Note: the PDK is modified. The flow below ran on IHP SG13G2 with a modified .lib file, in which the cells' delays, pin capacitances and power were randomly rescaled. The results are therefore not those of the original IHP SG13G2. The other PDK files (.lef, .gds, wire RC) are unchanged.

[config.mk]
export PLATFORM = ihp-sg13g2
export DESIGN_NAME = ifetch_bus_master_flat
export DESIGN_NICKNAME = d
export VERILOG_FILES = /design/src/rtl/bus_pkg.sv /design/src/rtl/ifetch_pkg.sv /design/src/rtl/ifetch_bus_master_if.sv /design/src/rtl/ifetch_bus_master_fifo.sv /design/src/rtl/ifetch_bus_master.sv /design/src/flat_wrapper.sv
export SDC_FILE = /design/constraint.sdc
export NUM_CORES = 1
export LEC_CHECK = 0
export ABC_CLOCK_PERIOD_IN_PS = 2350
export BUFFER_PORTS_ARGS = -buffer_cell sg13g2_buf_2
export CAP_MARGIN = 15
export CORE_UTILIZATION = 55
export CTS_CLUSTER_DIAMETER = 100
export CTS_CLUSTER_SIZE = 5
export DETAILED_ROUTE_END_ITERATION = 16
export LIB_FILES = /design/modified/sg13g2_stdcell_typ_1p20V_25C.lib
export MAX_ROUTING_LAYER = Metal4
export PLACE_DENSITY = 0.79
export SYNTH_ARGS = -nofsm -noshare
export SYNTH_HDL_FRONTEND = slang
export SYNTH_SLANG_ARGS = --single-unit
[constraint.sdc]
create_clock -name clk -period 2.35 [get_ports clk]
set_input_delay 0.235 -clock clk [delete_from_list [all_inputs] [get_ports clk]]
set_output_delay 0.235 -clock clk [all_outputs]
set_load 0.01 [all_outputs]
[src/rtl/bus_pkg.sv]
`default_nettype none
//==============================================================
// Package : bus_pkg
// Desc    : Shared bus transfer type and size encodings.
// Rev     : 1.0
//==============================================================
package bus_pkg;

  typedef enum logic {
    READ  = 1'b0,
    WRITE = 1'b1
  } ttype_t;

  typedef enum logic [1:0] {
    TSIZE_BYTE = 2'd0,
    TSIZE_HALF = 2'd1,
    TSIZE_WORD = 2'd2
  } tsize_t;

endpackage
`default_nettype wire

[src/rtl/ifetch_pkg.sv]
`default_nettype none
//==============================================================
// Package : ifetch_pkg
// Desc    : Fetch FSM states, buffer entry type and PC helpers.
// Rev     : 1.0
//==============================================================
package ifetch_pkg;

  localparam logic [31:0] c_word_bytes = 32'd4;

  typedef enum logic [2:0] {
    IDLE  = 3'd0,
    REQ   = 3'd1,
    WAIT  = 3'd2,
    DRAIN = 3'd3,
    HALT  = 3'd4
  } ifetch_state_t;

  typedef struct packed {
    logic [31:0] instr;
    logic [31:0] pc;
    logic        fault;
  } fetch_entry_t;

  function automatic logic [31:0] f_word_align(input logic [31:0] a);
    return {a[31:2], 2'b00};
  endfunction

endpackage
`default_nettype wire

[src/rtl/ifetch_bus_master_if.sv]
`default_nettype none
//==============================================================
// Interface : master_bus_if
// Desc      : Single-outstanding request/grant/done system bus.
// Rev       : 1.0
//==============================================================
interface master_bus_if;
  import bus_pkg::*;

  logic        breq;
  logic        bstart;
  logic [31:0] addr;
  tsize_t      tsize;
  ttype_t      ttype;
  logic [31:0] wdata;
  logic        bgnt;
  logic [31:0] rdata;
  logic        bdone;
  logic        berror;

  modport master (
    output breq, bstart, addr, tsize, ttype, wdata,
    input  bgnt, rdata, bdone, berror
  );

  modport slave (
    input  breq, bstart, addr, tsize, ttype, wdata,
    output bgnt, rdata, bdone, berror
  );

endinterface
`default_nettype wire

[src/rtl/ifetch_bus_master_fifo.sv]
`default_nettype none
//==============================================================
// Module : ifetch_fifo
// Desc   : Synchronous fetch-entry FIFO with flush; head is registered storage.
// Rev    : 1.0
//==============================================================
module ifetch_fifo
  import ifetch_pkg::*;
#(
  parameter int DEPTH = 2
) (
  input  logic                   clk,
  input  logic                   rst_n,
  input  logic                   i_push,
  input  fetch_entry_t           i_push_data,
  input  logic                   i_pop,
  input  logic                   i_flush,
  output fetch_entry_t           o_head,
  output logic [$clog2(DEPTH):0] o_count,
  output logic                   o_full,
  output logic                   o_empty
);

  localparam int                 c_ptr_w   = $clog2(DEPTH);
  localparam logic [c_ptr_w:0]   c_depth   = (c_ptr_w + 1)'(DEPTH);
  localparam logic [c_ptr_w:0]   c_cnt_one = (c_ptr_w + 1)'(1);
  localparam logic [c_ptr_w-1:0] c_ptr_one = c_ptr_w'(1);

  fetch_entry_t       r_mem [DEPTH];
  logic [c_ptr_w-1:0] r_wr_ptr;
  logic [c_ptr_w-1:0] r_rd_ptr;
  logic [c_ptr_w:0]   r_count;
  logic               w_do_pop;
  logic               w_do_push;

  assign o_full    = (r_count == c_depth);
  assign o_empty   = (r_count == '0);
  assign o_count   = r_count;
  assign o_head    = r_mem[r_rd_ptr];
  // A full FIFO still accepts a push when the head leaves in the same cycle.
  assign w_do_pop  = i_pop && !o_empty;
  assign w_do_push = i_push && (!o_full || w_do_pop);

  always_ff @(posedge clk or negedge rst_n) begin
    if (!rst_n) begin
      r_wr_ptr <= '0;
      r_rd_ptr <= '0;
      r_count  <= '0;
      for (int i = 0; i < DEPTH; i++) begin
        r_mem[i] <= '0;
      end
    end else if (i_flush) begin
      r_wr_ptr <= '0;
      r_rd_ptr <= '0;
      r_count  <= '0;
    end else begin
      if (w_do_push) begin
        r_mem[r_wr_ptr] <= i_push_data;
        r_wr_ptr        <= r_wr_ptr + c_ptr_one;
      end
      if (w_do_pop) begin
        r_rd_ptr <= r_rd_ptr + c_ptr_one;
      end
      case ({w_do_push, w_do_pop})
        2'b10:   r_count <= r_count + c_cnt_one;
        2'b01:   r_count <= r_count - c_cnt_one;
        default: r_count <= r_count;
      endcase
    end
  end

endmodule
`default_nettype wire

[src/rtl/ifetch_bus_master.sv]
`default_nettype none
//==============================================================
// Module : ifetch_bus_master
// Desc   : Sequential instruction fetch with redirect flush and stale-response drain.
// Rev    : 1.0
//==============================================================
module ifetch_bus_master
  import bus_pkg::*;
  import ifetch_pkg::*;
#(
  parameter logic [31:0] RESET_PC   = 32'hF000_0000,
  parameter int          FIFO_DEPTH = 2
) (
  input  logic                clk,
  input  logic                rst_n,
  master_bus_if.master        ibus,
  input  logic                redirect_valid,
  input  logic [31:0]         redirect_pc,
  output logic                instr_valid,
  input  logic                instr_ready,
  output logic [31:0]         instr_data,
  output logic [31:0]         instr_pc,
  output logic                instr_fault
);

  localparam int                 c_cnt_w = $clog2(FIFO_DEPTH) + 1;
  localparam logic [c_cnt_w-1:0] c_depth = c_cnt_w'(FIFO_DEPTH);
  localparam logic [c_cnt_w-1:0] c_one   = c_cnt_w'(1);

  ifetch_state_t      r_state;
  ifetch_state_t      w_state_nxt;
  logic [31:0]        r_pc;
  logic [31:0]        w_pc_nxt;
  logic               w_breq;
  logic               w_bstart;
  logic               w_push;
  logic               w_pop;
  logic               w_full;
  logic               w_empty;
  fetch_entry_t       w_push_entry;
  fetch_entry_t       w_head;
  logic [c_cnt_w-1:0] w_count;
  logic [c_cnt_w-1:0] w_pop_cnt;
  logic [c_cnt_w-1:0] w_cnt_after_push;

  assign w_pop            = !w_empty && instr_ready && !redirect_valid;
  assign w_pop_cnt        = w_pop ? c_one : '0;
  assign w_cnt_after_push = w_count + c_one - w_pop_cnt;

  always_ff @(posedge clk or negedge rst_n) begin
    if (!rst_n) begin
      r_state <= IDLE;
      r_pc    <= RESET_PC;
    end else begin
      r_state <= w_state_nxt;
      r_pc    <= w_pc_nxt;
    end
  end

  always_comb begin
    w_state_nxt  = r_state;
    w_pc_nxt     = r_pc;
    w_breq       = 1'b0;
    w_bstart     = 1'b0;
    w_push       = 1'b0;
    w_push_entry = '{instr: ibus.rdata, pc: r_pc, fault: 1'b0};

    case (r_state)
      IDLE: begin
        if (!w_full || w_pop) begin
          w_state_nxt = REQ;
        end
      end
      REQ: begin
        w_breq = 1'b1;
        // A grant that coincides with a redirect is not taken, so nothing goes stale.
        if (ibus.bgnt && !redirect_valid) begin
          w_bstart    = 1'b1;
          w_state_nxt = WAIT;
        end
      end
      WAIT: begin
        w_breq = 1'b1;
        if (ibus.bdone) begin
          w_push = 1'b1;
          if (ibus.berror) begin
            w_push_entry.instr = '0;
            w_push_entry.fault = 1'b1;
            w_state_nxt        = HALT;
          end else begin
            w_pc_nxt    = r_pc + c_word_bytes;
            w_state_nxt = (w_cnt_after_push < c_depth) ? REQ : IDLE;
          end
        end
      end
      DRAIN: begin
        w_breq = 1'b1;
        if (ibus.bdone) begin
          w_state_nxt = IDLE;
        end
      end
      HALT: begin
        w_state_nxt = HALT;
      end
      default: begin
        w_state_nxt = IDLE;
      end
    endcase

    if (redirect_valid) begin
      w_push   = 1'b0;
      w_pc_nxt = f_word_align(redirect_pc);
      case (r_state)
        WAIT, DRAIN: w_state_nxt = ibus.bdone ? IDLE : DRAIN;
        default:     w_state_nxt = IDLE;
      endcase
    end
  end

  ifetch_fifo #(
    .DEPTH (FIFO_DEPTH)
  ) u_fifo (
    .clk         (clk),
    .rst_n       (rst_n),
    .i_push      (w_push),
    .i_push_data (w_push_entry),
    .i_pop       (w_pop),
    .i_flush     (redirect_valid),
    .o_head      (w_head),
    .o_count     (w_count),
    .o_full      (w_full),
    .o_empty     (w_empty)
  );

  assign ibus.breq   = w_breq;
  assign ibus.bstart = w_bstart;
  assign ibus.addr   = r_pc;
  assign ibus.tsize  = TSIZE_WORD;
  assign ibus.ttype  = READ;
  assign ibus.wdata  = '0;

  assign instr_valid = !w_empty;
  assign instr_data  = w_empty ? '0 : w_head.instr;
  assign instr_pc    = w_empty ? '0 : w_head.pc;
  assign instr_fault = w_empty ? 1'b0 : w_head.fault;

endmodule
`default_nettype wire

[src/flat_wrapper.sv]
// flat-port wrapper written by rule: the top's interface ports become plain ports
module ifetch_bus_master_flat import bus_pkg::*; import ifetch_pkg::*;
#(
  parameter logic [31:0] RESET_PC   = 32'hF000_0000,
  parameter int          FIFO_DEPTH = 2
)
  (clk, rst_n, redirect_valid, redirect_pc, instr_valid, instr_ready, instr_data, instr_pc, instr_fault, ibus_breq, ibus_bstart, ibus_addr, ibus_tsize, ibus_ttype, ibus_wdata, ibus_bgnt, ibus_rdata, ibus_bdone, ibus_berror);
  master_bus_if ibus_i ();
  input  logic clk;
  input  logic rst_n;
  input  logic redirect_valid;
  input  logic [31:0] redirect_pc;
  output logic instr_valid;
  input  logic instr_ready;
  output logic [31:0] instr_data;
  output logic [31:0] instr_pc;
  output logic instr_fault;
  output wire logic [$bits(ibus_i.breq)-1:0] ibus_breq;
  output wire logic [$bits(ibus_i.bstart)-1:0] ibus_bstart;
  output wire logic [$bits(ibus_i.addr)-1:0] ibus_addr;
  output wire logic [$bits(ibus_i.tsize)-1:0] ibus_tsize;
  output wire logic [$bits(ibus_i.ttype)-1:0] ibus_ttype;
  output wire logic [$bits(ibus_i.wdata)-1:0] ibus_wdata;
  input wire logic [$bits(ibus_i.bgnt)-1:0] ibus_bgnt;
  input wire logic [$bits(ibus_i.rdata)-1:0] ibus_rdata;
  input wire logic [$bits(ibus_i.bdone)-1:0] ibus_bdone;
  input wire logic [$bits(ibus_i.berror)-1:0] ibus_berror;
  assign ibus_breq = ibus_i.breq;
  assign ibus_bstart = ibus_i.bstart;
  assign ibus_addr = ibus_i.addr;
  assign ibus_tsize = ibus_i.tsize;
  assign ibus_ttype = ibus_i.ttype;
  assign ibus_wdata = ibus_i.wdata;
  assign ibus_i.bgnt = ibus_bgnt;
  assign ibus_i.rdata = ibus_rdata;
  assign ibus_i.bdone = ibus_bdone;
  assign ibus_i.berror = ibus_berror;
  ifetch_bus_master #(.RESET_PC(RESET_PC), .FIFO_DEPTH(FIFO_DEPTH)) u_core (.clk(clk), .rst_n(rst_n), .ibus(ibus_i), .redirect_valid(redirect_valid), .redirect_pc(redirect_pc), .instr_valid(instr_valid), .instr_ready(instr_ready), .instr_data(instr_data), .instr_pc(instr_pc), .instr_fault(instr_fault));
endmodule
[ihp-sg13g2_excerpts/config.mk]
# From ihp-sg13g2/config.mk (excerpt)
# A value set with ?= is a default, which the design's own settings replace.
export DONT_USE_CELLS += \
sg13g2_lgcp_1 \
sg13g2_sighold \
sg13g2_slgcp_1 \
sg13g2_dfrbp_2
export IO_PLACER_V ?= Metal2
export IO_PLACER_H ?= Metal3
export MIN_ROUTING_LAYER    ?= Metal2
export MAX_ROUTING_LAYER    ?= Metal5
[ihp-sg13g2_excerpts/tech.lef]
# From ihp-sg13g2/lef/sg13g2_tech.lef (excerpt)
LAYER Metal2
  TYPE ROUTING ;
  DIRECTION VERTICAL ;
  PITCH 0.48 ;
  WIDTH 0.20 ;
END Metal2
LAYER Metal3
  TYPE ROUTING ;
  DIRECTION HORIZONTAL ;
  PITCH 0.42 ;
  WIDTH 0.20 ;
END Metal3
LAYER Metal4
  TYPE ROUTING ;
  DIRECTION VERTICAL ;
  PITCH 0.48 ;
  WIDTH 0.20 ;
END Metal4
LAYER Metal5
  TYPE ROUTING ;
  DIRECTION HORIZONTAL ;
  PITCH 0.42 ;
  WIDTH 0.20 ;
END Metal5
# From ihp-sg13g2/lef/sg13g2_stdcell.lef (excerpt)
SITE CoreSite
  CLASS CORE ;
  SIZE 0.48 BY 3.78 ;
END CoreSite
[ihp-sg13g2_excerpts/setRC.tcl]
# From ihp-sg13g2/setRC.tcl (excerpt)
# Resistance in kohm and capacitance in pF, per um of wire. Final timing uses extracted values instead.
set_layer_rc -layer Metal2 -resistance 2.53519E-03 -capacitance 1.69121E-04
set_layer_rc -layer Metal3 -resistance 1.54329E-03 -capacitance 1.82832E-04
set_layer_rc -layer Metal4 -resistance 6.31424E-04 -capacitance 1.66454E-04
set_layer_rc -layer Metal5 -resistance 6.84051E-04 -capacitance 8.57431E-05
set_wire_rc -signal -resistance 2.07259E-03 -capacitance 1.73072E-04
set_wire_rc -clock -resistance 2.48603E-03 -capacitance 1.44812E-04
[ihp-sg13g2_excerpts/modified/cells.lib]
/* Modified .lib (not the original IHP SG13G2 values) */
/* An excerpt, not the whole library; the values are the modified ones that the flow read. Cells:
   for some kinds of gate, the type with the most instances after synthesis (run 1). Some cells of
   the worst setup path after synthesis (run 1) are included. Some of that path's arcs have their
   delay table, with only the index points near the path's slews and loads. Of an arc's conditions,
   only those that set its delay on the path are kept. The other tables are samples, cut to their
   first index points. Other cells, attributes and tables are omitted. */
/* /design/modified/sg13g2_stdcell_typ_1p20V_25C.lib (modified) */
library (sg13g2_stdcell_typ_1p20V_25C) {
  delay_model : table_lookup;
  capacitive_load_unit (1,pf);
  leakage_power_unit : "1pW";
  time_unit : "1ns";
  voltage_unit : "1V";
  nom_voltage : 1.2;
  power_lut_template (POWER_7x7ds1) {
    variable_1 : input_transition_time;
    variable_2 : total_output_net_capacitance;
  }
  lu_table_template (TIMING_DELAY_7x7ds1) {
    variable_1 : input_net_transition;
    variable_2 : total_output_net_capacitance;
  }
  power_lut_template (passive_POWER_7x1ds1) {
    variable_1 : input_transition_time;
  }
  cell (sg13g2_a21oi_1) {
    area : 9.072;
    cell_leakage_power : 87.0025;
    pin (Y) {
      direction : "output";
      function : "!((A1*A2)+B1)";
      max_capacitance : 0.3;
      timing () {
        related_pin : "A1";
        timing_sense : negative_unate;
        timing_type : combinational;
        cell_rise (TIMING_DELAY_7x7ds1) {
          index_1 ("0.0186, 0.0966, 0.174");
          index_2 ("0.001, 0.0234");
          values ( \
            "0.0788091, 0.300221", \
            "0.122048, 0.354752", \
            "0.145717, 0.400599" \
          );
        }
      }
    }
    pin (A1) {
      direction : "input";
      capacitance : 0.00280295;
      rise_capacitance : 0.00277691;
      fall_capacitance : 0.00282899;
    }
    pin (A2) {
      direction : "input";
      capacitance : 0.00283603;
      rise_capacitance : 0.00287911;
      fall_capacitance : 0.00279294;
    }
    pin (B1) {
      direction : "input";
      capacitance : 0.00267681;
      rise_capacitance : 0.00274238;
      fall_capacitance : 0.00261124;
    }
  }
  cell (sg13g2_and4_1) {
    area : 14.5152;
    cell_leakage_power : 110.894;
    pin (X) {
      direction : "output";
      function : "(A*B*C*D)";
      max_capacitance : 0.3;
      timing () {
        related_pin : "A";
        timing_sense : positive_unate;
        timing_type : combinational;
        cell_rise (TIMING_DELAY_7x7ds1) {
          index_1 ("0.0186, 0.0966, 0.174");
          index_2 ("0.001, 0.0234");
          values ( \
            "0.167261, 0.289075", \
            "0.211474, 0.334297", \
            "0.247585, 0.371756" \
          );
        }
      }
    }
    pin (A) {
      direction : "input";
      capacitance : 0.00258305;
      rise_capacitance : 0.00256848;
      fall_capacitance : 0.00259762;
    }
    pin (B) {
      direction : "input";
      capacitance : 0.00272041;
      rise_capacitance : 0.00275798;
      fall_capacitance : 0.00268283;
    }
    pin (C) {
      direction : "input";
      capacitance : 0.0027154;
      rise_capacitance : 0.00276312;
      fall_capacitance : 0.00266768;
    }
    pin (D) {
      direction : "input";
      capacitance : 0.00272407;
      rise_capacitance : 0.00278208;
      fall_capacitance : 0.00266605;
    }
  }
  cell (sg13g2_buf_1) {
    area : 7.2576;
    cell_leakage_power : 70.6029;
    pin (X) {
      direction : "output";
      function : "A";
      max_capacitance : 0.3;
    }
    pin (A) {
      direction : "input";
      capacitance : 0.00262553;
      rise_capacitance : 0.00265957;
      fall_capacitance : 0.0025915;
    }
  }
  cell (sg13g2_buf_8) {
    area : 23.5872;
    pin (X) {
      direction : "output";
      function : "A";
      max_capacitance : 2.4;
      timing () {
        related_pin : "A";
        timing_sense : positive_unate;
        timing_type : combinational;
        cell_rise (TIMING_DELAY_7x7ds1) {
          index_1 ("0.3294, 0.6408");
          index_2 ("0.001, 0.1872, 0.312");
          values ( \
            "0.230766, 0.35143, 0.416337", \
            "0.304326, 0.439325, 0.503177" \
          );
        }
      }
    }
    pin (A) {
      direction : "input";
      capacitance : 0.0099363;
      rise_capacitance : 0.0101023;
      fall_capacitance : 0.00977036;
    }
  }
  cell (sg13g2_dfrbpq_1) {
    area : 48.9888;
    cell_leakage_power : 382.887;
    pin (Q) {
      direction : "output";
      function : "IQ";
      max_capacitance : 0.3;
      timing () {
        related_pin : "CLK";
        timing_sense : non_unate;
        timing_type : rising_edge;
        cell_fall (TIMING_DELAY_7x7ds1) {
          index_1 ("0.0186, 0.0966, 0.174");
          index_2 ("0.001, 0.0234");
          values ( \
            "0.166628, 0.225847", \
            "0.207246, 0.266601", \
            "0.234551, 0.293876" \
          );
        }
      }
    }
    pin (CLK) {
      direction : "input";
      capacitance : 0.00271429;
      rise_capacitance : 0.00290996;
      fall_capacitance : 0.002486;
      internal_power () {
        rise_power (passive_POWER_7x1ds1) {
          index_1 ("0.0186, 0.0966");
          values ( \
            "0.00938978, 0.00906142" \
          );
        }
      }
    }
    pin (D) {
      direction : "input";
      capacitance : 0.00139123;
      rise_capacitance : 0.00138134;
      fall_capacitance : 0.00140113;
    }
    pin (RESET_B) {
      direction : "input";
      capacitance : 0.00498493;
      rise_capacitance : 0.00499466;
      fall_capacitance : 0.00497681;
    }
    ff (IQ,IQN) {
      clear : "RESET_B'";
      clocked_on : "CLK";
      next_state : "D";
    }
  }
  cell (sg13g2_inv_1) {
    area : 5.4432;
    cell_leakage_power : 39.062;
    pin (Y) {
      direction : "output";
      function : "!(A)";
      max_capacitance : 0.3;
      timing () {
        related_pin : "A";
        timing_sense : negative_unate;
        timing_type : combinational;
        cell_rise (TIMING_DELAY_7x7ds1) {
          index_1 ("0.0186, 0.0966, 0.174");
          index_2 ("0.001, 0.0234, 0.039");
          values ( \
            "0.0267341, 0.110366, 0.166578", \
            "0.0517834, 0.165593, 0.224045", \
            "0.0642971, 0.209339, 0.274608" \
          );
        }
      }
    }
    pin (A) {
      direction : "input";
      capacitance : 0.0028101;
      rise_capacitance : 0.00286082;
      fall_capacitance : 0.0027594;
    }
  }
  cell (sg13g2_mux2_1) {
    area : 18.144;
    cell_leakage_power : 133.023;
    pin (X) {
      direction : "output";
      function : "(!S*A0)+(S*A1)";
      max_capacitance : 0.3;
      timing () {
        related_pin : "A0";
        timing_sense : positive_unate;
        timing_type : combinational;
        cell_rise (TIMING_DELAY_7x7ds1) {
          index_1 ("0.0186, 0.0966, 0.174");
          index_2 ("0.001, 0.0234");
          values ( \
            "0.0886492, 0.167891", \
            "0.128499, 0.208114", \
            "0.155616, 0.236233" \
          );
        }
      }
    }
    pin (A0) {
      direction : "input";
      capacitance : 0.00286397;
      rise_capacitance : 0.0029077;
      fall_capacitance : 0.00282022;
    }
    pin (A1) {
      direction : "input";
      capacitance : 0.00297115;
      rise_capacitance : 0.00301471;
      fall_capacitance : 0.00292759;
    }
    pin (S) {
      direction : "input";
      capacitance : 0.00520182;
      rise_capacitance : 0.00524949;
      fall_capacitance : 0.00515415;
    }
  }
  cell (sg13g2_nand2_1) {
    area : 7.2576;
    cell_leakage_power : 58.4968;
    pin (Y) {
      direction : "output";
      function : "!(A*B)";
      max_capacitance : 0.3;
      internal_power () {
        related_pin : "B";
        rise_power (POWER_7x7ds1) {
          index_1 ("0.0186, 0.0966, 0.174");
          index_2 ("0.001, 0.0234, 0.039");
          values ( \
            "0.00251278, 0.00270283, 0.00267104", \
            "0.00231626, 0.00252747, 0.00253417", \
            "0.00246613, 0.00244804, 0.00249584" \
          );
        }
      }
    }
    pin (A) {
      direction : "input";
      capacitance : 0.00256848;
      rise_capacitance : 0.0026056;
      fall_capacitance : 0.00253136;
    }
    pin (B) {
      direction : "input";
      capacitance : 0.00265053;
      rise_capacitance : 0.00275547;
      fall_capacitance : 0.00254558;
    }
  }
  cell (sg13g2_nand4_1) {
    area : 10.8864;
    pin (Y) {
      direction : "output";
      function : "!(A*B*C*D)";
      max_capacitance : 0.3;
      timing () {
        related_pin : "C";
        timing_sense : negative_unate;
        timing_type : combinational;
        cell_fall (TIMING_DELAY_7x7ds1) {
          index_1 ("0.0186, 0.0966");
          index_2 ("0.001, 0.0234");
          values ( \
            "0.099779, 0.323964", \
            "0.132098, 0.361749" \
          );
        }
      }
    }
    pin (A) {
      direction : "input";
      capacitance : 0.00255522;
      rise_capacitance : 0.0025832;
      fall_capacitance : 0.00252723;
    }
    pin (B) {
      direction : "input";
      capacitance : 0.0026792;
      rise_capacitance : 0.00276521;
      fall_capacitance : 0.00259318;
    }
    pin (C) {
      direction : "input";
      capacitance : 0.00269587;
      rise_capacitance : 0.00279319;
      fall_capacitance : 0.00259855;
    }
    pin (D) {
      direction : "input";
      capacitance : 0.00266941;
      rise_capacitance : 0.00277793;
      fall_capacitance : 0.0025609;
    }
  }
  cell (sg13g2_nor2_1) {
    area : 7.2576;
    cell_leakage_power : 53.071;
    pin (Y) {
      direction : "output";
      function : "!(A+B)";
      max_capacitance : 0.3;
    }
    pin (A) {
      direction : "input";
      capacitance : 0.00331434;
      rise_capacitance : 0.00328328;
      fall_capacitance : 0.00334541;
    }
    pin (B) {
      direction : "input";
      capacitance : 0.00318178;
      rise_capacitance : 0.00326212;
      fall_capacitance : 0.00310142;
    }
  }
  cell (sg13g2_nor3_2) {
    area : 16.3296;
    pin (Y) {
      direction : "output";
      function : "!(A+B+C)";
      max_capacitance : 0.6;
      timing () {
        related_pin : "C";
        timing_sense : negative_unate;
        timing_type : combinational;
        cell_rise (TIMING_DELAY_7x7ds1) {
          index_1 ("0.0186, 0.0966, 0.174");
          index_2 ("0.001, 0.0468");
          values ( \
            "0.0930588, 0.509587", \
            "0.13975, 0.568506", \
            "0.16842, 0.63003" \
          );
        }
      }
    }
    pin (A) {
      direction : "input";
      capacitance : 0.00627806;
      rise_capacitance : 0.00620636;
      fall_capacitance : 0.00634976;
    }
    pin (B) {
      direction : "input";
      capacitance : 0.00626946;
      rise_capacitance : 0.00626766;
      fall_capacitance : 0.00627125;
    }
    pin (C) {
      direction : "input";
      capacitance : 0.00607332;
      rise_capacitance : 0.00626003;
      fall_capacitance : 0.00588659;
    }
  }
  cell (sg13g2_o21ai_1) {
    area : 9.072;
    cell_leakage_power : 103.845;
    pin (Y) {
      direction : "output";
      function : "!((A1+A2)*B1)";
      max_capacitance : 0.3;
      timing () {
        related_pin : "A2";
        timing_sense : negative_unate;
        timing_type : combinational;
        cell_rise (TIMING_DELAY_7x7ds1) {
          index_1 ("0.0966, 0.174, 0.3294");
          index_2 ("0.001, 0.0234");
          values ( \
            "0.120419, 0.345229", \
            "0.148703, 0.392909", \
            "0.189507, 0.481544" \
          );
        }
      }
      internal_power () {
        related_pin : "B1";
        rise_power (POWER_7x7ds1) {
          index_1 ("0.0186, 0.0966");
          index_2 ("0.001, 0.0234, 0.039");
          values ( \
            "0.00155353, 0.00202463, 0.00201764", \
            "0.00141284, 0.00180812, 0.00184387" \
          );
        }
      }
    }
    pin (A1) {
      direction : "input";
      capacitance : 0.00313554;
      rise_capacitance : 0.00322169;
      fall_capacitance : 0.0030494;
    }
    pin (A2) {
      direction : "input";
      capacitance : 0.00310676;
      rise_capacitance : 0.00328061;
      fall_capacitance : 0.0029329;
    }
    pin (B1) {
      direction : "input";
      capacitance : 0.00298496;
      rise_capacitance : 0.00306865;
      fall_capacitance : 0.00290127;
    }
  }
  cell (sg13g2_or4_1) {
    area : 14.5152;
    cell_leakage_power : 91.8407;
    pin (X) {
      direction : "output";
      function : "(A+B+C+D)";
      max_capacitance : 0.3;
      timing () {
        related_pin : "A";
        timing_sense : positive_unate;
        timing_type : combinational;
        cell_rise (TIMING_DELAY_7x7ds1) {
          index_1 ("0.0186, 0.0966");
          index_2 ("0.001, 0.0234, 0.039");
          values ( \
            "0.0938945, 0.190695, 0.252113", \
            "0.153776, 0.250364, 0.311802" \
          );
        }
      }
    }
    pin (A) {
      direction : "input";
      capacitance : 0.00243258;
      rise_capacitance : 0.00244496;
      fall_capacitance : 0.0024202;
    }
    pin (B) {
      direction : "input";
      capacitance : 0.00234732;
      rise_capacitance : 0.00238032;
      fall_capacitance : 0.00231434;
    }
    pin (C) {
      direction : "input";
      capacitance : 0.00231653;
      rise_capacitance : 0.00236445;
      fall_capacitance : 0.00226861;
    }
    pin (D) {
      direction : "input";
      capacitance : 0.00223935;
      rise_capacitance : 0.00233738;
      fall_capacitance : 0.00214133;
    }
  }
  cell (sg13g2_tiehi) {
    area : 7.2576;
    cell_leakage_power : 41.2269;
    pin (L_HI) {
      direction : "output";
      function : "1";
    }
  }
  cell (sg13g2_xnor2_1) {
    area : 14.5152;
    cell_leakage_power : 153.866;
    pin (Y) {
      direction : "output";
      function : "!(A^B)";
      max_capacitance : 0.3;
    }
    pin (A) {
      direction : "input";
      capacitance : 0.00550935;
      rise_capacitance : 0.00554188;
      fall_capacitance : 0.00547683;
    }
    pin (B) {
      direction : "input";
      capacitance : 0.00498654;
      rise_capacitance : 0.00500742;
      fall_capacitance : 0.00496567;
    }
  }
  cell (sg13g2_xor2_1) {
    area : 14.5152;
    pin (X) {
      direction : "output";
      function : "(A^B)";
      max_capacitance : 0.3;
      timing () {
        related_pin : "B";
        timing_sense : positive_unate;
        timing_type : combinational;
        when : "!A";
        cell_fall (TIMING_DELAY_7x7ds1) {
          index_1 ("0.0966, 0.174, 0.3294");
          index_2 ("0.001, 0.0234, 0.039");
          values ( \
            "0.215382, 0.335105, 0.40325", \
            "0.256191, 0.378927, 0.447888", \
            "0.314049, 0.442775, 0.511866" \
          );
        }
      }
    }
    pin (A) {
      direction : "input";
      capacitance : 0.00563036;
      rise_capacitance : 0.00569738;
      fall_capacitance : 0.00556334;
    }
    pin (B) {
      direction : "input";
      capacitance : 0.0050329;
      rise_capacitance : 0.00511243;
      fall_capacitance : 0.00495336;
    }
  }
}
Results with the modified .lib:
* After elaboration in Yosys (flattened, before gate mapping)
Cells that the tools add are included.
** Word-level totals
- Bits in registers :: 169
- Bits in latches :: 0
- RAM bits :: 0
- ROM bits :: 0
- Output and inout bits :: 135
- Memories kept :: 0
** Cells by class
- Add/sub/neg operators :: 6
- Multipliers :: 0
- Div/mod/pow operators :: 0
- $lt $le $gt $ge :: 4
- Eq/ne operators :: 12
- Shifts and indexed selects :: 0
- Multiplexer cells :: 42
- Bitwise gates (word level) :: 3
- Reduce and logical (&&, ||, !) cells :: 23
** Operator list (count)
- two-way mux 32 bit :: 9
- two-way mux 65 bit :: 4
- bitwise mux 130 bit :: 1
- demux 65 bit (select 1 bit) :: 1
- adder 32 x 3 -> 32 bit, second input constant :: 1
- two-way mux 3 bit :: 7
- two-way mux 1 bit :: 16
- one-hot mux 3 bit (5 select lines) :: 1
- nonzero test 2 bit :: 4
- equality test 3 x 2 -> 1 bit, second input constant :: 2
- logical AND 1 bit :: 6
- inequality test 3 x 2 -> 1 bit, second input constant :: 2
- inequality test 3 bit, second input constant :: 2
- equality test 2 bit, second input constant :: 2
- >= comparator 2 bit, second input constant :: 2
- two-way mux 2 bit :: 2
- inverter 1 -> 2 bit :: 2
- one-hot mux 2 bit (2 select lines) :: 1
- AND reduction 4 bit :: 1
- equality test 3 x 1 -> 1 bit, second input constant :: 1
- equality test 3 bit, second input constant :: 1
- logical NOT 1 bit :: 3
- logical NOT 3 bit :: 1
- AND reduction 3 bit :: 1
- 15 further kinds :: 17

* Depth between registers and ports, before layout
Gate-level depths: netlist (run 1).
- Depth in word-level cells :: 12
- Mapped depth :: 9
- Gate-level depth less buffers :: 5

* Modules after synthesis
Synthesis (run 1) repeated with hierarchy kept, for this count alone.
** Second synthesis, totals
- Cells, all modules :: 786
- Area total of the unflattened synthesis :: 15857.9 um^2
** By module, submodules not included
- ifetch_fifo :: instances 1, cells an instance 377, area each 10634.2 um^2, sequential area each 6564.5 um^2
- ifetch_bus_master :: instances 1, cells an instance 409, area each 5223.7 um^2, sequential area each 1616.6 um^2

* Least setup slack after synthesis (run 1)
Ideal clock, no wire load.
- Kind :: reg-to-reg
- Start point :: register u_core.r_state[2]
- End point :: register u_core.r_pc[27], in the netlist u_core.ibus.addr[27]
- Library setup time :: 0.150 ns
- Arrival :: 1.699 ns
- Path slack :: 0.501 ns
- Cell stages (with the launch flop) :: 8
- Buffers on the path :: 2
- Period minus slack after synthesis :: 1.849 ns
- Path through :: dfrbpq_1 -> nand3b_1 -> buf_4 -> nor3_2 -> buf_8 -> nand4_1 -> xor2_1 -> o21ai_1
** Between the ends
- Word-level cells in the longest chain between the ends :: 3
** RTL lines
- start, declared :: line ifetch_bus_master.sv:30 : ifetch_state_t r_state;
- start signal, assigned :: line ifetch_bus_master.sv:55 : r_state <= w_state_nxt;
- equality test 3 x 2 -> 1 bit :: line ifetch_bus_master.sv:68 : case (r_state)
- nonzero test 2 bit (no source line)
- AND reduction 3 bit (no source line)
- end signal, assigned :: line ifetch_bus_master.sv:56 : r_pc <= w_pc_nxt;
- end, declared :: line ifetch_bus_master.sv:32 : logic [31:0] r_pc;
No other way between the ends.
A chain may end at the register's enable or synchronous reset.

* Worst setup path in the final report (run 1)
- Start point :: register u_core.u_fifo.r_count[0], in the netlist u_core.u_fifo.o_count[0]
- End point :: output port instr_data[5]
** Between the ends
- Word-level cells in the longest chain between the ends :: 2
** RTL lines
- start, declared :: line ifetch_bus_master_fifo.sv:32 : logic [c_ptr_w:0] r_count;
- start signal, assigned :: line ifetch_bus_master_fifo.sv:65 : 2'b10: r_count <= r_count + c_cnt_one;
- start signal, assigned :: line ifetch_bus_master_fifo.sv:66 : 2'b01: r_count <= r_count - c_cnt_one;
- start signal, assigned :: line ifetch_bus_master_fifo.sv:67 : default: r_count <= r_count;
- logical NOT 2 bit :: line ifetch_bus_master_fifo.sv:37 : assign o_empty = (r_count == '0);
- two-way mux 32 bit :: line ifetch_bus_master.sv:143 : assign instr_data = w_empty ? '0 : w_head.instr;
- end, declared :: line flat_wrapper.sv:15 : output logic [31:0] instr_data;
No other way between the ends.

* Cells and area after synthesis (run 1), for the excerpt's cell types
** Cells by type
- nand2_1 :: count 210, area 1524.1 um^2
- dfrbpq_1 :: count 163, area 7985.2 um^2
- buf_1 :: count 120, area 870.9 um^2
- o21ai_1 :: count 109, area 988.8 um^2
- a21oi_1 :: count 71, area 644.1 um^2
- mux2_1 :: count 49, area 889.1 um^2
- nand4_1 :: count 18, area 196.0 um^2
- xnor2_1 :: count 15, area 217.7 um^2
- xor2_1 :: count 15, area 217.7 um^2
- inv_1 :: count 13, area 70.8 um^2
- nor2_1 :: count 9, area 65.3 um^2
- and4_1 :: count 7, area 101.6 um^2
- buf_8 :: count 1, area 23.6 um^2
- nor3_2 :: count 1, area 16.3 um^2
- or4_1 :: count 1, area 14.5 um^2
- tiehi :: count 1, area 7.3 um^2
- other types (17) :: count 130, area 1268.2 um^2
- total :: count 933, area 15101.2 um^2

* Worst setup path after synthesis (run 1), arc by arc
Ideal clock, no wire load.
** Launch
- Kind :: reg-to-reg
- Clock arrival at the launching flip-flop :: 0.0000 ns
** Arcs
- dfrbpq_1 :: timing arc CLK -> Q, edges rise -> fall, input slew 0.0000 ns, fanout 6, load 0.0160 pF, cell delay 0.1966 ns, output arrival 0.1966 ns
- nand3b_1 :: timing arc A_N -> Y, edges fall -> fall, input slew 0.0621 ns, fanout 1, load 0.0041 pF, cell delay 0.1423 ns, output arrival 0.3389 ns
- buf_4 :: timing arc A -> X, edges fall -> fall, input slew 0.0854 ns, fanout 5, load 0.0200 pF, cell delay 0.1617 ns, output arrival 0.5006 ns
- nor3_2 :: timing arc C -> Y, edges fall -> rise, input slew 0.0484 ns, fanout 8, load 0.0296 pF, cell delay 0.3740 ns, output arrival 0.8746 ns
- buf_8 :: timing arc A -> X, edges rise -> rise, input slew 0.4404 ns, fanout 10, load 0.0299 pF, cell delay 0.2765 ns, output arrival 1.1512 ns
- nand4_1 :: timing arc C -> Y, edges rise -> fall, input slew 0.0696 ns, fanout 1, load 0.0050 pF, cell delay 0.1611 ns, output arrival 1.3123 ns
- xor2_1 :: timing arc B -> X, edges fall -> fall, input slew 0.1511 ns, fanout 1, load 0.0029 pF, cell delay 0.2546 ns, output arrival 1.5669 ns
- o21ai_1 :: timing arc A2 -> Y, edges fall -> rise, input slew 0.1182 ns, fanout 1, load 0.0014 pF, cell delay 0.1322 ns, output arrival 1.6991 ns
** End of the path
- Arrival :: 1.6991 ns
- Required time :: 2.2000 ns
- Path slack :: 0.5009 ns

Results with the modified .lib:
==> metrics.txt, run 1 <==
Final Critical Period=2.23 ns; PD cells=437 nW/um^2; Setup violations, final=0; ANT cells=0; CP Cell Sequence=nor2_2 -> buf_4 -> buf_4 -> buf_2 -> a21oi_1 -> buf_2; Worst Path Arrival=around 2.0 ns; Syn Inst Count=933; synth top area cells=dfrbpq_1, nand2_1, o21ai_1; CTS H-tree lvls=5; core area=26800 um^2; Seq/Total Area, Yosys=0.529; Max Freq=between 400 and 500 MHz; row count=43; CP endpoint=instr_data[5]; FF/Latch Area=7990 um^2; worst r2r dst=u_core.u_fifo.r_mem[89]; number of tapcells=0; CTS tree=built; Final Skew=between 0.01 and 0.015 ns; gpl congestion=between 0.6 and 0.7; Critical path buffers and inverters=4; yosys warns=1; pins over their slew limit=0; Synth area leader=dfrbpq_1; DR vias/cell=5.72; Critical Path End Type=output port; clock latency on the worst-skew pair=0.64 ns; Routed WL=33200 um; die width=201 um; initial antenna violation count=0; class of the worst hold path=input pin to flip-flop; largest net degree at the start of global routing=17; failing checks=max-fanout violations; layout cell share with drive strength beyond 1=0.218; area delta synth->final=30.3%; VDD IR max=0.00546 V; WP data required=2.12 ns; initial core utilization=0.563; Slew headroom=0.843; total iterations of the first detailed-routing run=5; violation count after the first detailed-route iteration=~400; max-fanout violation count=1; area of the multi-input gates=6030 um^2; clock sink total=163; post-synth design cell area=15100 um^2; die height=201 um; # DRC=0; Critical Path Source=u_core.u_fifo.o_count[0]; Worst setup SP type=flip-flop; total CTS buffers=49; MaxCap Viol Count=0; outcome=finished with violations; crit-path max FO=8; grt ovf=0; first-pass GRT wire length=between 50000 and 60000 um; clk root buf=buf_8; post-detail-place hpwl=approximately 24000 um; fin crit share=0.949; Avg Cell Area, Syn=16.2 um^2; worst hold path stage count=3; Worst Tran Pin Value=0.392 ns; fill count=1119; Crit Path Class=flip-flop to output port; clk slew on worst S/H paths=around 0.04 ns; unrepaired setup endpoints after global routing=yes; final non-filler cell total=1258; clk buf depth=3; Synth top area share=0.529; ys flop type=dfrbpq_1; placed insts=1135; Slowest cell on crit path=dfrbpq_1; CP peak stage delay=0.26 ns; Seq cells post-synth=163; Sum Neg Setup Slack=0 ns; GRT Total Usage=0.152; R2R Setup Slk=0.17 ns; final hold vios=0; leakage power=0.432 uW; input/output buffers=164; reg2reg start=u_core.r_state[1]; Synth cell types=33; DR vias=a little over 7000; post-route ant nets=0; Boundary Pins=206; CP delay by family, top=buffers and inverters; R2R cell count=6; Final #Nets=approximately 1300; Stages on worst setup path=6; die area=roughly 40000 um^2; Wirelength per Cell=between 20 and 30 um; number of global-route vias before repair=7326; Tot Pwr=8590 uW
kinds of logic after synthesis:
kind of cell | count (synthesis) | share of synthesized area
simple gates | 356 | 0.196
compound gates | 185 | 0.112
flops | 163 | 0.529
buf+inv | 148 | 0.0738
mux | 49 | 0.0589
xor+xnor | 30 | 0.0288
other cells | 2 | 0.000961
area by class of cell:
class / instances / area share
inverter: 13 / 0.00360
clock inverter: 3 / 0.000830
timing repair buffer: 371 / 0.192
multi-input combinational: 620 / 0.306
sequential: 163 / 0.406
clock buffer: 49 / 0.0764
tie: 39 / 0.0144
per-layer routing:
metal,wire (um),track usage,up-vias
Metal1,-,-,3786
Metal2,18200,0.278,3277
Metal3,14300,0.170,134
Metal4,740,0.00300,0
Metal5,0,-,-
per-stage QoR:
stage	util	worst slack (ns)	area, um^2	hold WS (ns)
final	0.733	0.119	19700	0.0322
after floorplan	-	0.501	15400	0.302
after global routing	0.733	-0.0350	19700	0.0315
after global placement	0.631	0.157	16900	0.312
after detailed placement	0.631	0.140	16900	0.319
after CTS	0.729	0.0298	19600	0.0139
state kept, by name, indices dropped and copies added, names as in the netlist:
| register | cells |
|---|---|
| u_core.u_fifo.o_count | 2 |
| u_core.ibus.addr | 30 |
| u_core.u_fifo.r_mem | 126 |
| u_core.u_fifo.r_rd_ptr | 1 |
| u_core.u_fifo.r_wr_ptr | 1 |
| u_core.r_state | 3 |
cells in the final DEF, fill, tap and decap left out, drive strengths merged, types with 2 or more instances in the layout:
cell and instances:
a21oi 71, a221oi 2, a22oi 2, and2 3
and3 4, and4 7, buf 354, dfrbpq 163
dlygate4sd3 66, inv 16, mux2 49, nand2 210
nand2b 72, nand3 10, nand4 18, nor2 11
nor2b 6, nor3 4, nor4 8, o21ai 109
tielo 38, xnor2 15, xor2 15
tightest hold or removal path, delay by kind of cell:
kind            cells  cell delay [ns]
compound gates      1             0.11
buf+inv             1             0.14
simple gates        1             0.12
worst min-delay path by stage:
stage / startpoint / endpoint / slack (ns)
global route: ibus_berror / u_core.r_state[2] / 0.03
CTS: instr_ready / u_core.u_fifo.o_count[0] / 0.01
global placement: u_core.u_fifo.r_mem[61] / u_core.u_fifo.r_mem[61] / 0.31
finish: instr_ready / u_core.u_fifo.o_count[0] / 0.03
floorplan: u_core.u_fifo.r_mem[51] / u_core.u_fifo.r_mem[51] / 0.30
detailed placement: u_core.u_fifo.r_mem[94] / u_core.u_fifo.r_mem[94] / 0.32
synthesized netlist by cell type, drive strengths merged (2+ instances only):
master,count
buf,135
and3,4
a22oi,2
a21oi,71
nand3,10
and4,7
xnor2,15
nand2b,72
and2,3
a221oi,2
nor2b,6
mux2,49
nor2,11
nand4,18
nor3,4
nand2,210
dfrbpq,163
xor2,15
o21ai,109
inv,13
nor4,8
power by group:
| part | internal [uW] | switching [uW] |
|---|---|---|
| logic | 509 | 407 |
| registers | 3830 | 226 |
| clock network | 2660 | 959 |
| total | 7000 | 1590 |
repair_timing:
action	CTS	global route
setup endpoints to repair	30	62
hold buffers	66	0
resized for setup	7	27
pin swaps	0	2
setup buffers	3	2
endpoints found under the hold margin	99	0
Power figures use the tool's default switching activity.
==> run 2, diff against run 1 <==
--- a/config.mk
+++ b/config.mk
@@ -8,13 +8,15 @@
 export ABC_CLOCK_PERIOD_IN_PS = 2350
 export BUFFER_PORTS_ARGS = -buffer_cell sg13g2_buf_2
 export CAP_MARGIN = 15
-export CORE_UTILIZATION = 55
+export CELL_PAD_IN_SITES_DETAIL_PLACEMENT = 1
+export CELL_PAD_IN_SITES_GLOBAL_PLACEMENT = 2
+export CORE_UTILIZATION = 35
 export CTS_CLUSTER_DIAMETER = 100
-export CTS_CLUSTER_SIZE = 5
+export CTS_CLUSTER_SIZE = 8
 export DETAILED_ROUTE_END_ITERATION = 16
 export LIB_FILES = /design/modified/sg13g2_stdcell_typ_1p20V_25C.lib
 export MAX_ROUTING_LAYER = Metal4
-export PLACE_DENSITY = 0.79
+export PLACE_DENSITY = 0.78
 export SYNTH_ARGS = -nofsm -noshare
 export SYNTH_HDL_FRONTEND = slang
 export SYNTH_SLANG_ARGS = --single-unit
Results with the modified .lib:
==> run 2 against run 1 <==
Against the previous run: the flow still finishes with violations (max-fanout violations); final cell count is 0.48% higher; via count down 1.6%; routed wire length increased by 9.6%; combinational power rose by 2.9%; worst setup slack gained 0.030 ns; die area up 46%; largest power group unchanged; highest routed layer unchanged.
==> metrics.txt, run 2 (synthesized netlist as in run 1, its figures left out) <==
CP peak stage delay=0.30 ns (+0.04 ns); ANT cells=0 (unchanged); clock latency on the worst-skew pair=0.64 ns (about the same); Slowest cell on crit path=a21oi_1; Final Critical Period=2.20 ns (-0.0297 ns); Stages on worst setup path=5 (-1); Critical Path Source=u_core.u_fifo.o_count[1]; grt ovf=0 (unchanged); total iterations of the first detailed-routing run=4 (-1); Reg with most FFs=u_core.u_fifo.r_mem; final non-filler cell total=1264 (+0.48%); initial antenna violation count=0 (unchanged); Critical path buffers and inverters=3 (-1); Wirelength per Cell=28.8 um (+9.1%); CP endpoint=instr_pc[10]; max reg flops=126 (unchanged); layout cell share with drive strength beyond 1=0.222 (+0.00450); largest net degree at the start of global routing=17 (unchanged); Metal3 WL=16700 um (+16%); Slew headroom=0.734 (-0.110); DR vias/cell=5.60 (-2.1%); Comb pwr share=0.109 (+0.002); core area=42300 um^2 (+58%); HP Start=ibus_berror; DR vias=7083 (-1.6%); number of global-route vias before repair=7907 (+7.9%); Routed WL=36400 um (+9.6%); Boundary Pins=206 (unchanged); reg2reg start=u_core.r_state[1]; placed insts=1141 (+0.53%); Worst Tran Pin Value=0.668 ns (+0.275 ns); crit-path max FO=8 (unchanged); initial core utilization=0.357 (-0.206); Crit Path Class=flip-flop to output port; gpl congestion=0.701 (+5.0%); leakage power=1.02 uW (+140%); Setup violations, final=0 (unchanged); input/output buffers=164 (unchanged); Final Skew=0.0122 ns (-0.000485 ns); clk slew on worst S/H paths=0.04 ns (about the same); area delta synth->final=31.5%; post-route ant nets=0 (unchanged); Metal2 Wirelength=19600 um (+7.9%); final hold vios=0 (unchanged); outcome=finished with violations; # DRC=0 (unchanged); Sw Pwr=1610 uW (+1.2%); Metal4 WL post-DR=137 um (-81%); clock sink total=163 (unchanged); Max Freq=454 MHz (+1.3%); pins over their slew limit=0 (unchanged); row count=54 (+26%); MaxCap Viol Count=0 (unchanged); GRT Total Usage=0.113 (-0.0395); CTS H-tree lvls=5 (unchanged); VDD IR max=0.00793 V (+45%); total CTS buffers=49 (unchanged); die width=243 um (+21%); WP data required=2.12 ns (about the same); CP delay by family, top=buffers and inverters; R2R Setup Slk=0.15 ns (-0.02 ns); violation count after the first detailed-route iteration=254 (-36%); commonest cells after routing, fill and taps aside=nand2_1, buf_2, dfrbpq_1, o21ai_1, buf_1; PD cells=435 nW/um^2 (-0.52%); die area=58900 um^2 (+46%); most common cell after layout, fill and taps aside=nand2_1; Cell Area, Placed=17100 um^2 (+0.85%); fin crit share=0.937 (-0.0126); Clock Power Share=0.421 (about the same); dpl ws=-0.231 ns (-0.371 ns); Util after Layout=0.469 (-0.264); Int Pwr=7020 uW (+0.21%); Critical Path End Type=output port; clk buf depth=3 (unchanged); Final #Nets=1334 (+0.45%); R2R cell count=7 (+1); number of tapcells=0 (unchanged); worst r2r dst=u_core.ibus.addr[24]; Reg power frac=0.470 (-0.002); fill count=2846 (+150%); Sum Neg Setup Slack=0 ns (unchanged); PnR worst setup slack=0.149 ns (+0.0297 ns); Critical Path Most Common Cell=buf_2; final instance area=19900 um^2 (+0.93%); switch share=0.187 (+0.00154); max-fanout violation count=1 (unchanged); CTS tree=built; class of the worst hold path=input pin to flip-flop; failing checks=max-fanout violations; post-detail-place hpwl=28100 um (+17%); die height=243 um (+21%); first-pass GRT wire length=55600 um (+9.2%); Worst Path Arrival=1.97 ns (-0.03 ns); clk root buf=buf_8; CP Cell Sequence=nor2_2 -> buf_1 -> buf_2 -> a21oi_1 -> buf_2; Worst setup SP type=flip-flop
run 2: cell count changes in the layout (fill, tap and decap cells not counted), sizes merged:
cell / before / now
buf: 354 / 361
dlygate4sd3: 66 / 65
run 2: tightest hold or removal path: stages:
cell     delay, ns
buf_2         0.14
a22oi_1       0.16
nor2b_1       0.10
run 2: final cells by class:
class                      count  area [um^2]  area share
sequential                   163         7990       0.402
multi-input combinational    620         6060       0.305
timing repair buffer         377         3930       0.198
clock buffer                  49         1500      0.0757
tie                           39          283      0.0143
inverter                      13         70.8     0.00356
clock inverter                 3         16.3    0.000822
run 2: worst min-delay path by stage:
stage                                           to  depth (start not counted)
after floorplan            u_core.u_fifo.r_mem[51]                          2
after global placement    u_core.u_fifo.r_mem[103]                          2
after detailed placement  u_core.u_fifo.r_mem[123]                          2
after CTS                 u_core.u_fifo.o_count[0]                          3
after global routing             u_core.r_state[2]                          3
final                            u_core.r_state[2]                          3
run 2: what timing repair did:
action                                 4_1_cts  5_1_grt
gates resized for setup                      9       25
pin swaps                                    1        5
setup endpoints to repair                   75       99
setup buffers                                1        5
hold buffers                                65        0
endpoints found under the hold margin       96        0
run 2: metrics by stage:
stage	hold slack, ns	power (uW)
6_report	0.0407	8630
5_1_grt	0.00641	8960
2_1_floorplan	0.302	4580
3_3_place_gp	0.313	4890
3_5_place_dp	0.319	4940
4_1_cts	0.0139	8670
run 2: power by group through the flow:
| stage | registers [uW] | logic (uW) | clock network, uW |
|---|---|---|---|
| 4_1_cts | 4060 | 937 | 3670 |
| 3_5_place_dp | 4100 | 841 | 0 |
| 3_3_place_gp | 4080 | 808 | 0 |
| 6_report | 4050 | 944 | 3630 |
| 2_1_floorplan | 4020 | 569 | 0 |
| 5_1_grt | 4100 | 1060 | 3810 |
run 2: layer usage:
layer	up-vias	track usage	share of wire
Metal3	34	0.138	0.46
Metal2	3244	0.193	0.54
Metal5	-	-	0
Metal1	3805	-	-
Metal4	0	0	0.0038
==> run 3, diff against run 2 <==
--- a/config.mk
+++ b/config.mk
@@ -8,15 +8,15 @@
 export ABC_CLOCK_PERIOD_IN_PS = 2350
 export BUFFER_PORTS_ARGS = -buffer_cell sg13g2_buf_2
 export CAP_MARGIN = 15
-export CELL_PAD_IN_SITES_DETAIL_PLACEMENT = 1
-export CELL_PAD_IN_SITES_GLOBAL_PLACEMENT = 2
-export CORE_UTILIZATION = 35
+export CELL_PAD_IN_SITES_DETAIL_PLACEMENT = 0
+export CELL_PAD_IN_SITES_GLOBAL_PLACEMENT = 1
+export CORE_UTILIZATION = 43
 export CTS_CLUSTER_DIAMETER = 100
 export CTS_CLUSTER_SIZE = 8
 export DETAILED_ROUTE_END_ITERATION = 16
 export LIB_FILES = /design/modified/sg13g2_stdcell_typ_1p20V_25C.lib
 export MAX_ROUTING_LAYER = Metal4
-export PLACE_DENSITY = 0.78
+export PLACE_DENSITY = 0.79
 export SYNTH_ARGS = -nofsm -noshare
 export SYNTH_HDL_FRONTEND = slang
 export SYNTH_SLANG_ARGS = --single-unit
Results with the modified .lib:
==> run 3 against run 2 <==
Against the previous run: the flow still finishes with violations (max-fanout violations); worst setup slack lost 0.040 ns; non-clock buffer count rose by 1; first-iteration DRC count fell by 2.0%; clock skew is 0.0050 ns lower; critical endpoint is now u_core.ibus.addr[12].
==> metrics.txt, run 3 (synthesized netlist as in run 1, its figures left out) <==
outcome=finished with violations; failing checks=max-fanout violations; WP data required=2.84 ns (+0.72 ns); leakage power=0.758 uW (-25%); GRT Total Usage=0.120 (+0.00756); number of global-route vias before repair=7518 (-4.9%); row count=49 (-9.3%); pins over their slew limit=0 (unchanged); Worst setup SP type=flip-flop; CTS tree=built; Wirelength per Cell=25.7 um (-11%); final hold vios=0 (unchanged); fin crit share=0.954 (+0.0169); Max Freq=446 MHz (-1.8%); CTS H-tree lvls=5 (unchanged); VDD IR max=0.00673 V (-15%); ANT cells=0 (unchanged); Boundary Pins=206 (unchanged); crit-path max FO=8 (unchanged); Util after Layout=0.573 (+0.104); Critical Path End Type=flip-flop; DR vias=7014 (-0.97%); input/output buffers=164 (unchanged); Slew headroom=0.769 (+0.0354); Crit Path Class=flip-flop to flip-flop; Setup violations, final=0 (unchanged); fill count=1822 (-36%); total iterations of the first detailed-routing run=5 (+1); MaxCap Viol Count=0 (unchanged); hold_ws=0.0362 ns (-0.00450 ns); dpl ws=0.0869 ns (+0.318 ns); die area=49500 um^2 (-16%); final instance area=19800 um^2 (-0.16%); largest net degree at the start of global routing=17 (unchanged); gpl congestion=0.659 (-6.0%); PnR worst setup slack=0.109 ns (-0.0398 ns); Routed WL=32500 um (-11%); # DRC=0 (unchanged); Final Skew=0.00719 ns (-0.00499 ns); first-pass GRT wire length=50100 um (-9.9%); DR vias/cell=5.54 (-1.1%); unrepaired setup endpoints after global routing=yes; area of the multi-input gates=6020 um^2 (-0.63%); post-route ant nets=0 (unchanged); Worst Path Arrival=2.73 ns (+0.76 ns); post-detail-place hpwl=24900 um (-11%); die width=222 um (-8.4%); Cell Area, Placed=17100 um^2 (about the same); commonest cells after routing, fill and taps aside=nand2_1, buf_2, dfrbpq_1, o21ai_1, buf_1; clock latency on the worst-skew pair=0.63 ns (about the same); core area=34600 um^2 (-18%); FF/Latch Area=7990 um^2 (about the same); class of the worst hold path=input pin to flip-flop; layout cell share with drive strength beyond 1=0.209 (-0.0128); total CTS buffers=49 (unchanged); Final #Nets=1335 (+0.075%); grt ovf=0 (unchanged); max-fanout violation count=1 (unchanged); clk buf depth=3 (unchanged); initial antenna violation count=0 (unchanged); number of tapcells=0 (unchanged); clock sink total=163 (unchanged); max reg flops=126 (unchanged); Final Critical Period=2.24 ns (+0.0398 ns); initial core utilization=0.437 (+0.0799); Reg with most FFs=u_core.u_fifo.r_mem; clk root buf=buf_8; violation count after the first detailed-route iteration=249 (-2.0%); die height=222 um (-8.4%); clk slew on worst S/H paths=0.04 ns (about the same); most common cell after layout, fill and taps aside=nand2_1; area delta synth->final=31.3%; Worst Tran Pin Value=0.579 ns (-0.0888 ns); PD cells=432 nW/um^2 (-0.52%)
run 3: per-stage QoR:
step	cells	TNS, ns	total power [uW]
after floorplan	970	0	4580
after global placement	1144	0	4870
after detailed placement	1144	0	4900
after CTS	1263	-0.00232	8600
after global routing	1265	-0.0738	8890
final	1265	0	8570
run 3: report_power, final:
part	internal (uW)	switching [uW]
sequential	3840	218
combinational	520	392
clock	2660	949
run 3: final timing paths:
check	start	to	slack, ns	cells past startpoint
worst min register to register	u_core.u_fifo.r_mem[61]	u_core.u_fifo.r_mem[61]	0.33	2
min in group asynchronous	rst_n	u_core.u_fifo.r_mem[32]	0.26	2
worst max-delay path	u_core.ibus.addr[4]	u_core.ibus.addr[12]	0.11	6
worst max register to register	u_core.ibus.addr[4]	u_core.ibus.addr[12]	0.11	6
worst min-delay path	instr_ready	u_core.u_fifo.o_count[0]	0.04	3
max in group asynchronous	rst_n	u_core.u_fifo.r_mem[75]	1.47	4
run 3: area by class of cell:
class                      count  share of cell area
sequential                   163               0.403
multi-input combinational    620               0.304
timing repair buffer         378               0.199
clock buffer                  49              0.0759
tie                           39              0.0143
inverter                      13             0.00357
clock inverter                 3            0.000824
run 3: what timing repair did:
action / CTS / global route
setup endpoints to repair: 33 / 71
resized for setup: 7 / 17
setup buffers: 0 / 2
hold buffers: 67 / 0
endpoints found under the hold margin: 96 / 0
pin swaps: 0 / 2
run 3: per-layer routing:
metal | wire [um] | vias up | track usage
Metal5 | 0 | - | -
Metal4 | 402 | 0 | 0.00151
Metal3 | 14800 | 77 | 0.146
Metal2 | 17300 | 3131 | 0.206
Metal1 | - | 3806 | -
run 3: critical path, cell delays in order, from the launching register on:
cell and delay, ns:
dfrbpq_1 0.30, and3_1 0.26, nand4_1 0.19, buf_1 0.34
nor4_1 0.53, xnor2_1 0.34, o21ai_1 0.13
